## src/rtl/seg_sym_drv.sv

```systemverilog
// seg_sym_drv: bar-level driver for one game lane.
// Launches a note on note_start and advances a 3-bit bar level once every
// STEP_TICKS beat ticks. It grades the player's hit against the current level,
// or flags a miss on timeout, and holds the judged bar for SHOW_TICKS ticks
// before returning to idle.
//
// Ports:
//   clk          system clock
//   rst          synchronous active-high reset
//   tick         one-cycle beat-subdivision enable
//   note_start   one-cycle launch pulse
//   hit          one-cycle debounced button pulse
//   state        bar level 0..7 to the segment symbol mapper
//   active       high while the note is in flight
//   judge        00 none, 01 miss, 10 good, 11 perfect (held until next launch)
//   judge_valid  one-cycle pulse when judge is updated
//   overrun      one-cycle pulse when a launch is dropped outside idle
module seg_sym_drv #(
  parameter int STEP_TICKS = 4,
  parameter int SHOW_TICKS = 8,
  parameter int GOOD_MIN   = 5
) (
  input  logic       clk,
  input  logic       rst,
  input  logic       tick,
  input  logic       note_start,
  input  logic       hit,
  output logic [2:0] state,
  output logic       active,
  output logic [1:0] judge,
  output logic       judge_valid,
  output logic       overrun
);

  localparam int PW = $clog2(STEP_TICKS + 1);
  localparam int SW = $clog2(SHOW_TICKS + 1);

  localparam logic [1:0] J_NONE    = 2'b00;
  localparam logic [1:0] J_MISS    = 2'b01;
  localparam logic [1:0] J_GOOD    = 2'b10;
  localparam logic [1:0] J_PERFECT = 2'b11;

  typedef enum logic [1:0] {IDLE, RUN, SHOW} fsm_t;

  fsm_t          fsm;
  logic [PW-1:0] presc;
  logic [SW-1:0] show_cnt;

  // Full bar is perfect; GOOD_MIN..6 is good; anything lower is an early miss.
  function automatic logic [1:0] grade(input logic [2:0] lvl);
    if (lvl == 3'd7)               return J_PERFECT;
    else if (lvl >= 3'(GOOD_MIN))  return J_GOOD;
    else                           return J_MISS;
  endfunction

  always_ff @(posedge clk) begin
    if (rst) begin
      fsm         <= IDLE;
      state       <= 3'd0;
      active      <= 1'b0;
      judge       <= J_NONE;
      judge_valid <= 1'b0;
      overrun     <= 1'b0;
      presc       <= '0;
      show_cnt    <= '0;
    end else begin
      judge_valid <= 1'b0;
      overrun     <= 1'b0;
      case (fsm)
        IDLE: begin
          state  <= 3'd0;
          active <= 1'b0;
          if (note_start) begin
            fsm    <= RUN;
            state  <= 3'd1;
            active <= 1'b1;
            presc  <= '0;
            judge  <= J_NONE;
          end
        end
        RUN: begin
          if (note_start) overrun <= 1'b1;
          // A hit takes priority over a coincident step boundary, so it is
          // graded on the level the player actually saw.
          if (hit) begin
            judge       <= grade(state);
            judge_valid <= 1'b1;
            active      <= 1'b0;
            show_cnt    <= '0;
            fsm         <= SHOW;
          end else if (tick) begin
            if (presc == PW'(STEP_TICKS - 1)) begin
              presc <= '0;
              if (state != 3'd7) begin
                state <= state + 3'd1;
              end else begin
                judge       <= J_MISS;
                judge_valid <= 1'b1;
                active      <= 1'b0;
                show_cnt    <= '0;
                fsm         <= SHOW;
              end
            end else begin
              presc <= presc + PW'(1);
            end
          end
        end
        SHOW: begin
          active <= 1'b0;
          if (note_start) overrun <= 1'b1;
          if (tick) begin
            if (show_cnt == SW'(SHOW_TICKS - 1)) begin
              show_cnt <= '0;
              state    <= 3'd0;
              fsm      <= IDLE;
            end else begin
              show_cnt <= show_cnt + SW'(1);
            end
          end
        end
        default: fsm <= IDLE;
      endcase
    end
  end

endmodule

```

## config.mk

```make
export PLATFORM = asap7
export DESIGN_NAME = seg_sym_drv
export DESIGN_NICKNAME = d
export VERILOG_FILES = /design/src/rtl/seg_sym_drv.sv
export SDC_FILE = /design/constraint.sdc
export NUM_CORES = 1
export LEC_CHECK = 0
export BUFFER_PORTS_ARGS = -buffer_cell BUFx2_ASAP7_75t_R
export CELL_PAD_IN_SITES_DETAIL_PLACEMENT = 2
export CELL_PAD_IN_SITES_GLOBAL_PLACEMENT = 2
export CORE_MARGIN = 2
export CORE_UTILIZATION = 37
export CORNER = TC
export DETAILED_ROUTE_END_ITERATION = 10
export PLACE_DENSITY = 0.85
export SYNTH_ARGS = -nofsm -noshare
export SYNTH_HDL_FRONTEND = slang
export SYNTH_SLANG_ARGS = --single-unit
```

## constraint.sdc

```tcl
# times in ps, capacitances in fF
create_clock -name clk -period 280 [get_ports clk]
set_input_delay 42 -clock clk [delete_from_list [all_inputs] [get_ports clk]]
set_output_delay 42 -clock clk [all_outputs]
set_load 2 [all_outputs]
```

==> qor.yml, run 1 <==
timing:
  post-route-min-period_ps: 235.0
  hold_viol: 0
  worstMarginPinSlew_ps: 87.06
  fmax_mhz: 4256
  setup_tns_ps: 0
  setup_violations: 0
  hold-worst-slack_ps: 18.08
  fin_ws_ps: 45.03
  fin_skew_ps: 3.147
  grt_setup_unrepaired: "false"
  max_slew_margin_pct: 72.79
  final.period_utilization_pct: 83.92
  slew_violations: 0
global_route:
  grt_pass1_vias: 1024
  grt-ovfl-total: 0
  grt_pass1_wl_um: 462
  grt_max_degree: 14
  track_usage_pct: 3.561
final_layout:
  antenna_cells: 0
  stdcell_count: 164
  nNetsFinal: 128
  drive_gt1_share_pct: 31.97
  areaGrowthSynthToFinish_pct: 14.24
  final_common_cell: "DFFHQNx1"
  final_cell_mix: "DFFHQNx1 (17), BUFx2 (16), INVx1 (14)"
clocking:
  cts_tree: "built"
  cts_max_level: 1
  cts_sinks: 17
  clkSlewWorstSetupHoldPaths_ps: 30
  hold_buffers: 0
  post-cts-setup-buffers: 0
  post_cts_resized: 0
  cts_buffers: 3
  clockRootBuffer: "BUFx2"
  cts_buffer_depth: 2
  clk_latency_ps: 45
floorplanning:
  core_area_um2: 33.99
  fp.dieH_um: 10.09
  rows: 21
  die_area_um2: 101.8
  die_w_um: 10.09
  initial_core_util_pct: 40.37
  io-pin-count: 13
logic_synthesis:
  syn_inst: 110
  syn_nets: 115
  synth-seq-cells: 17
  synth_top_area_share_pct: 36.13
  ys_warn_count: 1
  yosys.area.top_type: "DFFHQNx1"
  ys_top_cells_by_area: "DFFHQNx1 (36%), OA21x2 (6.0%), OR3x1 (5.7%)"
  syn_area_um2: 13.72
  synth_cell_type_count: 25
  yosysSeqAreaShare_pct: 36.13
  syn_avg_cell_area_um2: 0.1247
power_and_ir_drop:
  p_sw_share_pct: 29.84
  p_seq_share_pct: 53.0
  p_total_uw: 150.1
  power_density_mw_per_mm2: 9578
  p_leak_uw: 0.01248
  cellInternalPower_uw: 105.3
  clockPowerShare_pct: 25.2
  power.switching_uw: 44.80
  pwr-share-comb_pct: 21.8
  peakVddDrop_mv: 2.263
worst_setup_path:
  max_stage_delay_ps: 84
  crit_path_max_fanout: 8
  path_cells: "NOR3x1, AO31x2, AO21x1, AO21x1, AOI21x1"
  arrival_ps: 267
  critPathKind: "flip-flop to flip-flop"
  crit_path_frequent_cell: "AO21x1"
  required_ps: 312
  cp-start-kind: "flip-flop"
  end_kind: "flip-flop"
  critPathSlowestCell: "DFFHQNx1"
route:
  route.detailed.drc: 0
  first_pass_iters: 2
  wl_m3_um: 137
  avgViaCountPerCell: 6.232
  wirelength_um: 287
  via_count: 1022
  drtIter0Drc: 64
  ant_nets: 0
  wl_m4_um: 20
  wl_per_cell_um: 1.750
  drt-m2-wl_um: 118
placement:
  dp_slack_ps: 46.81
  place_congestion: 0.4703
  hpwl_um: 226.7
  io_buffer_count: 12
  dp_cells: 160
run:
  drv_cap: 0
run_status:
  outcome: "completed"
hold_path:
  hold_class: "input pin to flip-flop"
-- cell usage after synthesis --
master	number
AO31x2	1
BUFx6f	2
OR4x1	1
OR5x1	1
AOI211x1	4
INVx2	1
XNOR2x2	1
AOI21x1	3
DFFHQNx1	17
AND2x2	7
OAI21x1	1
AND4x1	4
AND5x1	1
OR3x1	9
BUFx2	2
NOR3x1	1
OA21x2	8
INVx1	14
NOR2x1	5
BUFx3	2
AND3x1	7
OA211x2	3
NAND2x1	6
AO21x1	6
AO32x1	3
-- routing by layer --
layer | up-vias | GRT usage [%] | part of all wire [%]
M2 | 571 | 7.362 | 41
M4 | 11 | 1.770 | 7.0
M5 | 0 | 1.489 | 3.8
M7 | - | 0 | 0
M6 | 0 | 0 | 0
M3 | 32 | 6.833 | 48
M1 | 408 | - | -
-- worst max-delay path, delay by kind of cell, from the launching register on --
kind	cells	cell delay [ps]
compound gates	4	107
simple gates	1	29
flops	1	84
-- state kept, by name, summed over array words and instances (netlist names) --
register     cells
presc            3
judge_valid      1
judge            2
active           1
show_cnt         4
overrun          1
fsm              2
state            3
-- final timing paths --
path / startpoint / to / slack [ps] / cells after the start
setup / recovery: state[0]$_SDFFE_PP0P_ / show_cnt[2]$_SDFFE_PP0P_ / 45 / 5
hold / removal: rst / show_cnt[2]$_SDFFE_PP0P_ / 18 / 2
setup reg to reg: state[0]$_SDFFE_PP0P_ / show_cnt[2]$_SDFFE_PP0P_ / 45 / 5
hold reg to reg: presc[2]$_SDFFE_PP0P_ / presc[2]$_SDFFE_PP0P_ / 59 / 1
-- cell families after synthesis --
group	Yosys count	share of synthesized area, %
DFF	17	36.13
AOI/OAI and AO/OA	29	25.08
xor gates and xnor gates	1	1.169
buffers and inverters	21	9.352
and+or+nand+nor	42	28.27
-- layout make-up --
type / instances / area, µm²
Timing Repair Buffer: 14 / 1.050
Tap cell: 42 / 1.225
Multi-Input combinational cell: 72 / 7.480
Sequential cell: 17 / 4.957
Inverter: 15 / 0.6707
Fill cell: 230 / 18.31
Clock buffer: 4 / 0.2916
-- through the flow --
stage | util (%) | area [µm²]
final | 46.12 | 15.67
after global routing | 46.12 | 15.67
after CTS | 46.12 | 15.67
after detailed placement | 45.26 | 15.38
after global placement | 45.26 | 15.38
after floorplan | - | 13.72
-- power groups by stage --
stage | combinational, µW | clock, µW | sequential, µW
after floorplan | 30.5 | 0 | 80.3
after global placement | 32.5 | 0 | 82.5
after detailed placement | 32.9 | 0 | 82.7
after CTS | 33.1 | 38.4 | 79.6
after global routing | 34.5 | 40.0 | 79.9
final | 32.7 | 37.8 | 79.6
Note: power is estimated with default switching activity, not from simulation.
==> run 2, diff against run 1 <==
--- a/config.mk
+++ b/config.mk
@@ -5,14 +5,15 @@
 export SDC_FILE = /design/constraint.sdc
 export NUM_CORES = 1
 export LEC_CHECK = 0
+export ABC_AREA = 1
 export BUFFER_PORTS_ARGS = -buffer_cell BUFx2_ASAP7_75t_R
 export CELL_PAD_IN_SITES_DETAIL_PLACEMENT = 2
 export CELL_PAD_IN_SITES_GLOBAL_PLACEMENT = 2
 export CORE_MARGIN = 2
-export CORE_UTILIZATION = 37
+export CORE_UTILIZATION = 38
 export CORNER = TC
 export DETAILED_ROUTE_END_ITERATION = 10
-export PLACE_DENSITY = 0.85
+export PLACE_DENSITY = 0.86
 export SYNTH_ARGS = -nofsm -noshare
 export SYNTH_HDL_FRONTEND = slang
 export SYNTH_SLANG_ARGS = --single-unit
==> constraint.sdc (replaced) <==
# times in ps, capacitances in fF
create_clock -name clk -period 220 [get_ports clk]
set_input_delay 33 -clock clk [delete_from_list [all_inputs] [get_ports clk]]
set_output_delay 33 -clock clk [all_outputs]
set_load 2 [all_outputs]
==> qor.yml, run 2 <==
run_status:
  outcome: "completed"
timing:
  hold-worst-slack_ps: 2.121
  final.period_utilization_pct: 98.15
  fin_skew_ps: 3.398
  setup_violations: 0
  hold_viol: 0
  max_slew_margin_pct: 71.44
  fmax_mhz: 4631
  post-route-min-period_ps: 215.9
  slew_violations: 0
  worstMarginPinSlew_ps: 91.40
  grt_setup_unrepaired: "true"
worst_setup_path:
  arrival_ps: 249
  max_stage_delay_ps: 62
  cp-start-kind: "flip-flop"
  path_cells: "NOR2x1, NAND2x1, NOR2x1, AOI21x1, BUFx6f, OAI21x1, AOI21x1"
  crit_path_max_fanout: 8
  critPathSlowestCell: "DFFHQNx1"
  critPathKind: "flip-flop to flip-flop"
  required_ps: 253
  end_kind: "flip-flop"
final_layout:
  fin_area_um2: 21.42
  post-route-util_pct: 52.78
  largestRegisters: "show_cnt x4, presc x3, state x3"
  largest_reg_flops: 4
  final_cell_mix: "INVx1 (20), NOR2x1 (19), BUFx3 (19)"
  nFillCells: 303
  antenna_cells: 0
  nNetsFinal: 179
  areaGrowthSynthToFinish_pct: 28.30
  top_register: "show_cnt"
  stdcell_count: 219
  drive_gt1_share_pct: 30.64
  final_common_cell: "INVx1"
logic_synthesis:
  synth_xor_area_share_pct: 0.9607
  synth-main-ff-cell: "DFFHQNx1"
  synth_cell_type_count: 23
  syn_avg_cell_area_um2: 0.1219
  yosysSeqAreaShare_pct: 29.69
  synth_top_area_share_pct: 29.69
  synthTopCellsByCount: "INVx1 (21), NOR2x1 (20), AOI21x1 (17), DFFHQNx1 (17), OAI21x1 (17)"
  syn_nets: 142
  synth-compound-area-share_pct: 26.20
  syn_area_um2: 16.69
  yosys.area.top_type: "DFFHQNx1"
  synth-seq-cells: 17
  synth_comb_area_leader: "simple AND/OR/NAND/NOR gates"
  yosys.cell_count.top_type: "INVx1"
  syn_inst: 137
  yosys.area_share.adder_pct: 0
  synthArstFlopShare_pct: 0
  ys_top_cells_by_area: "DFFHQNx1 (30%), AOI21x1 (12%), OAI21x1 (12%)"
  synth-simple-area-share_pct: 33.71
  ys_warn_count: 1
clocking:
  cts_tree: "built"
  clockRootBuffer: "BUFx2"
  clkSlewWorstSetupHoldPaths_ps: 33
  cts_buffers: 3
  cts_buffer_depth: 2
  cts_sinks: 17
  cts_max_level: 1
  clk_latency_ps: 47
route:
  first_pass_iters: 2
  via_count: 1271
  ant_nets: 0
  route.detailed.drc: 0
  wirelength_um: 407
  avgViaCountPerCell: 5.804
  wl_per_cell_um: 1.858
  drtIter0Drc: 9
placement:
  place_congestion: 0.5060
  io_buffer_count: 12
  place_area_um2: 20.37
  dp_cells: 210
  hpwl_um: 313.9
floorplanning:
  rows: 23
  die_area_um2: 113.0
  core_area_um2: 40.58
  io-pin-count: 13
  die_w_um: 10.63
  fp.dieH_um: 10.63
  initial_core_util_pct: 41.14
hold_path:
  hold_class: "input pin to flip-flop"
global_route:
  grt_max_degree: 11
  grt_pass1_wl_um: 645
  grt-ovfl-total: 0
  grt_pass1_vias: 1312
  track_usage_pct: 4.600
power_and_ir_drop:
  peakVddDrop_mv: 2.982
  p_leak_uw: 0.01885
  power_density_mw_per_mm2: 10650
  p_total_uw: 228.0
run:
  drv_cap: 0
[run 2: cell types whose count changed after synthesis, moves of 5 or more]
cell / delta
INVx1: +7
OR3x1: -7
NAND3x1: +9
OA21x2: -8
AOI21x1: +14
AND3x1: -5
NOR2x1: +15
OAI21x1: +16
[run 2: final timing paths]
| path | from | to | slack (ps) | depth (start not counted) |
|---|---|---|---|---|
| setup / recovery | presc[0]$_SDFFE_PP0P_ | judge[1]$_SDFFE_PP0P_ | 4 | 7 |
| hold / removal | rst | state[0]$_SDFFE_PP0P_ | 2 | 2 |
| setup reg to reg | presc[0]$_SDFFE_PP0P_ | judge[1]$_SDFFE_PP0P_ | 4 | 7 |
| hold reg to reg | active$_SDFFE_PP0P_ | active$_SDFFE_PP0P_ | 64 | 3 |
[run 2: final cells by class]
type                            instances  area (µm²)  share of cell area (%)
Clock buffer                            4      0.4228                   1.974
Inverter                               25       1.210                   5.650
Multi-Input combinational cell         91       10.28                   47.99
Sequential cell                        17       4.972                   23.21
Tap cell                               46       1.341                   6.263
Timing Repair Buffer                   36       3.193                   14.91
[run 2: through the flow]
step / TNS (ps) / worst slack (ps)
finish: 0 / 4.070
CTS: 0 / 0.8346
global route: -30.82 / -5.128
floorplan: -22.24 / -3.176
global placement: -1.669 / -0.8506
detailed placement: -7.799 / -1.778
[run 2: kinds of logic after synthesis]
family,count (synthesis)
AND/OR/NAND/NOR,52
AO/OA/AOI/OAI,38
buffers and inverters,29
flip-flops,17
XOR/XNOR,1
[run 2: power by group]
part,internal (µW),total (µW),switching (µW)
Combinational,26.3,65.8,39.5
Clock,33.1,64.7,31.6
Sequential,95.1,97.5,2.39
[run 2: critical path: cells and delay by family (launching register included)]
kind	cells	cell delay [ps]
buffers and inverters	1	24
AOI/OAI and AO/OA	3	43
DFF	1	62
and+or+nand+nor	3	69
[run 2: repair_timing]
item,in CTS,in global routing
endpoints found under the hold margin,1,0
gates resized for setup,3,2
setup buffers,2,2
pin swaps,1,3
hold buffers,1,0
endpoints found under the setup margin,7,11
[run 2: metal layers]
metal	global-route usage [%]	up-vias	routed length [µm]
M1	-	511	-
M2	8.788	719	159
M3	10.09	28	217
M4	1.548	13	17
M5	1.703	0	13
M6	0	0	0
M7	0	-	0
==> run 3, diff against run 2 <==
--- a/config.mk
+++ b/config.mk
@@ -13,7 +13,7 @@
 export CORE_UTILIZATION = 38
 export CORNER = TC
 export DETAILED_ROUTE_END_ITERATION = 10
-export PLACE_DENSITY = 0.86
+export PLACE_DENSITY_LB_ADDON = 0.1
 export SYNTH_ARGS = -nofsm -noshare
 export SYNTH_HDL_FRONTEND = slang
 export SYNTH_SLANG_ARGS = --single-unit
==> qor.yml, run 3 (same netlist as run 2, synthesis figures left out) <==
worst_setup_path:
  critPathSlowestCell: "DFFHQNx1"
  cp-start-kind: "flip-flop"
  arrival_ps: 251
  end_kind: "flip-flop"
  critPathKind: "flip-flop to flip-flop"
  path_cells: "BUFx6f, BUFx6f, AOI21x1, NOR2x1, INVx1, OAI21x1, AOI21x1"
  crit_path_max_fanout: 6
  max_stage_delay_ps: 58
  required_ps: 254
global_route:
  grt_pass1_wl_um: 630
  grt-ovfl-total: 0
  grt_max_degree: 10
  track_usage_pct: 4.480
  grt_pass1_vias: 1282
floorplanning:
  io-pin-count: 13
  rows: 23
  fp.dieH_um: 10.63
  die_area_um2: 113.0
  core_area_um2: 40.58
  die_w_um: 10.63
  initial_core_util_pct: 41.14
timing:
  setup_tns_ps: 0
  setup_violations: 0
  max_slew_margin_pct: 72.58
  fmax_mhz: 4602
  worstMarginPinSlew_ps: 87.75
  final.period_utilization_pct: 98.78
  grt_setup_unrepaired: "true"
  post-route-min-period_ps: 217.3
  slew_violations: 0
  fin_skew_ps: 3.667
  hold_viol: 0
clocking:
  clk_latency_ps: 47
  cts_buffer_depth: 2
  cts_max_level: 1
  clkSlewWorstSetupHoldPaths_ps: 34
  cts_buffers: 3
  cts_tree: "built"
  cts_sinks: 17
  clockRootBuffer: "BUFx2"
final_layout:
  fin_area_um2: 21.27
  antenna_cells: 0
  final_common_cell: "INVx1"
  largestRegisters: "show_cnt x4, presc x3, state x3"
  areaGrowthSynthToFinish_pct: 27.42
  post-route-util_pct: 52.43
  final_cell_mix: "INVx1 (21), BUFx3 (19), NOR2x1 (18)"
  top_register: "show_cnt"
  nNetsFinal: 179
  drive_gt1_share_pct: 30.06
  largest_reg_flops: 4
hold_path:
  hold_class: "input pin to flip-flop"
route:
  wirelength_um: 395
  via_count: 1236
  ant_nets: 0
  route.detailed.drc: 0
  wl_per_cell_um: 1.804
  first_pass_iters: 2
  drtIter0Drc: 11
  avgViaCountPerCell: 5.644
power_and_ir_drop:
  p_total_uw: 213.2
  power_density_mw_per_mm2: 10020
  power.switching_uw: 73.88
  cellInternalPower_uw: 139.3
  pwr-share-comb_pct: 30.7
  p_leak_uw: 0.01854
  clockPowerShare_pct: 23.8
  peakVddDrop_mv: 2.775
  p_sw_share_pct: 34.65
  p_seq_share_pct: 45.4
run_status:
  outcome: "completed"
placement:
  place_congestion: 0.5031
  place_area_um2: 20.14
  hpwl_um: 325
  io_buffer_count: 12
run:
  drv_cap: 0
run 3: timing repair:
action                                  4_1_cts  5_1_grt
resized for setup                             0        3
pin swaps                                     0        6
endpoints found under the hold margin         1        0
setup buffers                                 1        5
hold buffers                                  1        0
endpoints found under the setup margin        5       13
run 3: cell type report:
| cell class | instances | area [µm²] |
|---|---|---|
| clock buffer | 4 | 0.2916 |
| sequential | 17 | 4.957 |
| timing repair buffer | 36 | 3.193 |
| tap | 46 | 1.341 |
| multi-input combinational | 91 | 10.28 |
| fill | 292 | 19.30 |
| inverter | 25 | 1.210 |
run 3: path summary, 6_finish.rpt:
path | startpoint | end | slack [ps] | cells past startpoint
max | fsm[0]$_SDFFE_PP0P_ | show_cnt[2]$_SDFFE_PP0P_ | 3 | 7
min | rst | state[0]$_SDFFE_PP0P_ | 5 | 2
max reg2reg | fsm[0]$_SDFFE_PP0P_ | show_cnt[2]$_SDFFE_PP0P_ | 3 | 7
min reg2reg | judge[1]$_SDFFE_PP0P_ | judge[1]$_SDFFE_PP0P_ | 64 | 3
run 3: metrics by stage:
stage | instances | hold slack [ps] | worst slack, ps
2_1_floorplan | 137 | 35.57 | -3.176
6_report | 219 | 5.092 | 2.691
5_1_grt | 219 | 3.494 | -7.424
4_1_cts | 214 | 5.092 | 2.666
3_5_place_dp | 208 | 54.77 | -4.366
3_3_place_gp | 208 | 54.26 | -2.856
run 3: critical path, delay by kind of cell, from the launching register on:
kind	cells	cell delay, ps
DFF	1	58
and+or+nand+nor	1	19
buffers and inverters	3	74
AOI/OAI and AO/OA	3	51
run 3: power by group through the flow:
stage	Clock [µW]	Combinational [µW]	Sequential, µW
floorplan	0	43.7	101
global placement	0	59.3	101
detailed placement	0	60.3	101
CTS	51.2	61.8	96.9
global route	53.8	68.5	97.0
finish	50.8	65.5	96.9
run 3: metal layers:
| metal | global-route usage (%) | routed length, µm |
|---|---|---|
| M7 | 0 | 0 |
| M6 | 0 | 0 |
| M5 | 1.370 | 10 |
| M4 | 1.512 | 19 |
| M3 | 9.846 | 215 |
| M2 | 8.780 | 150 |
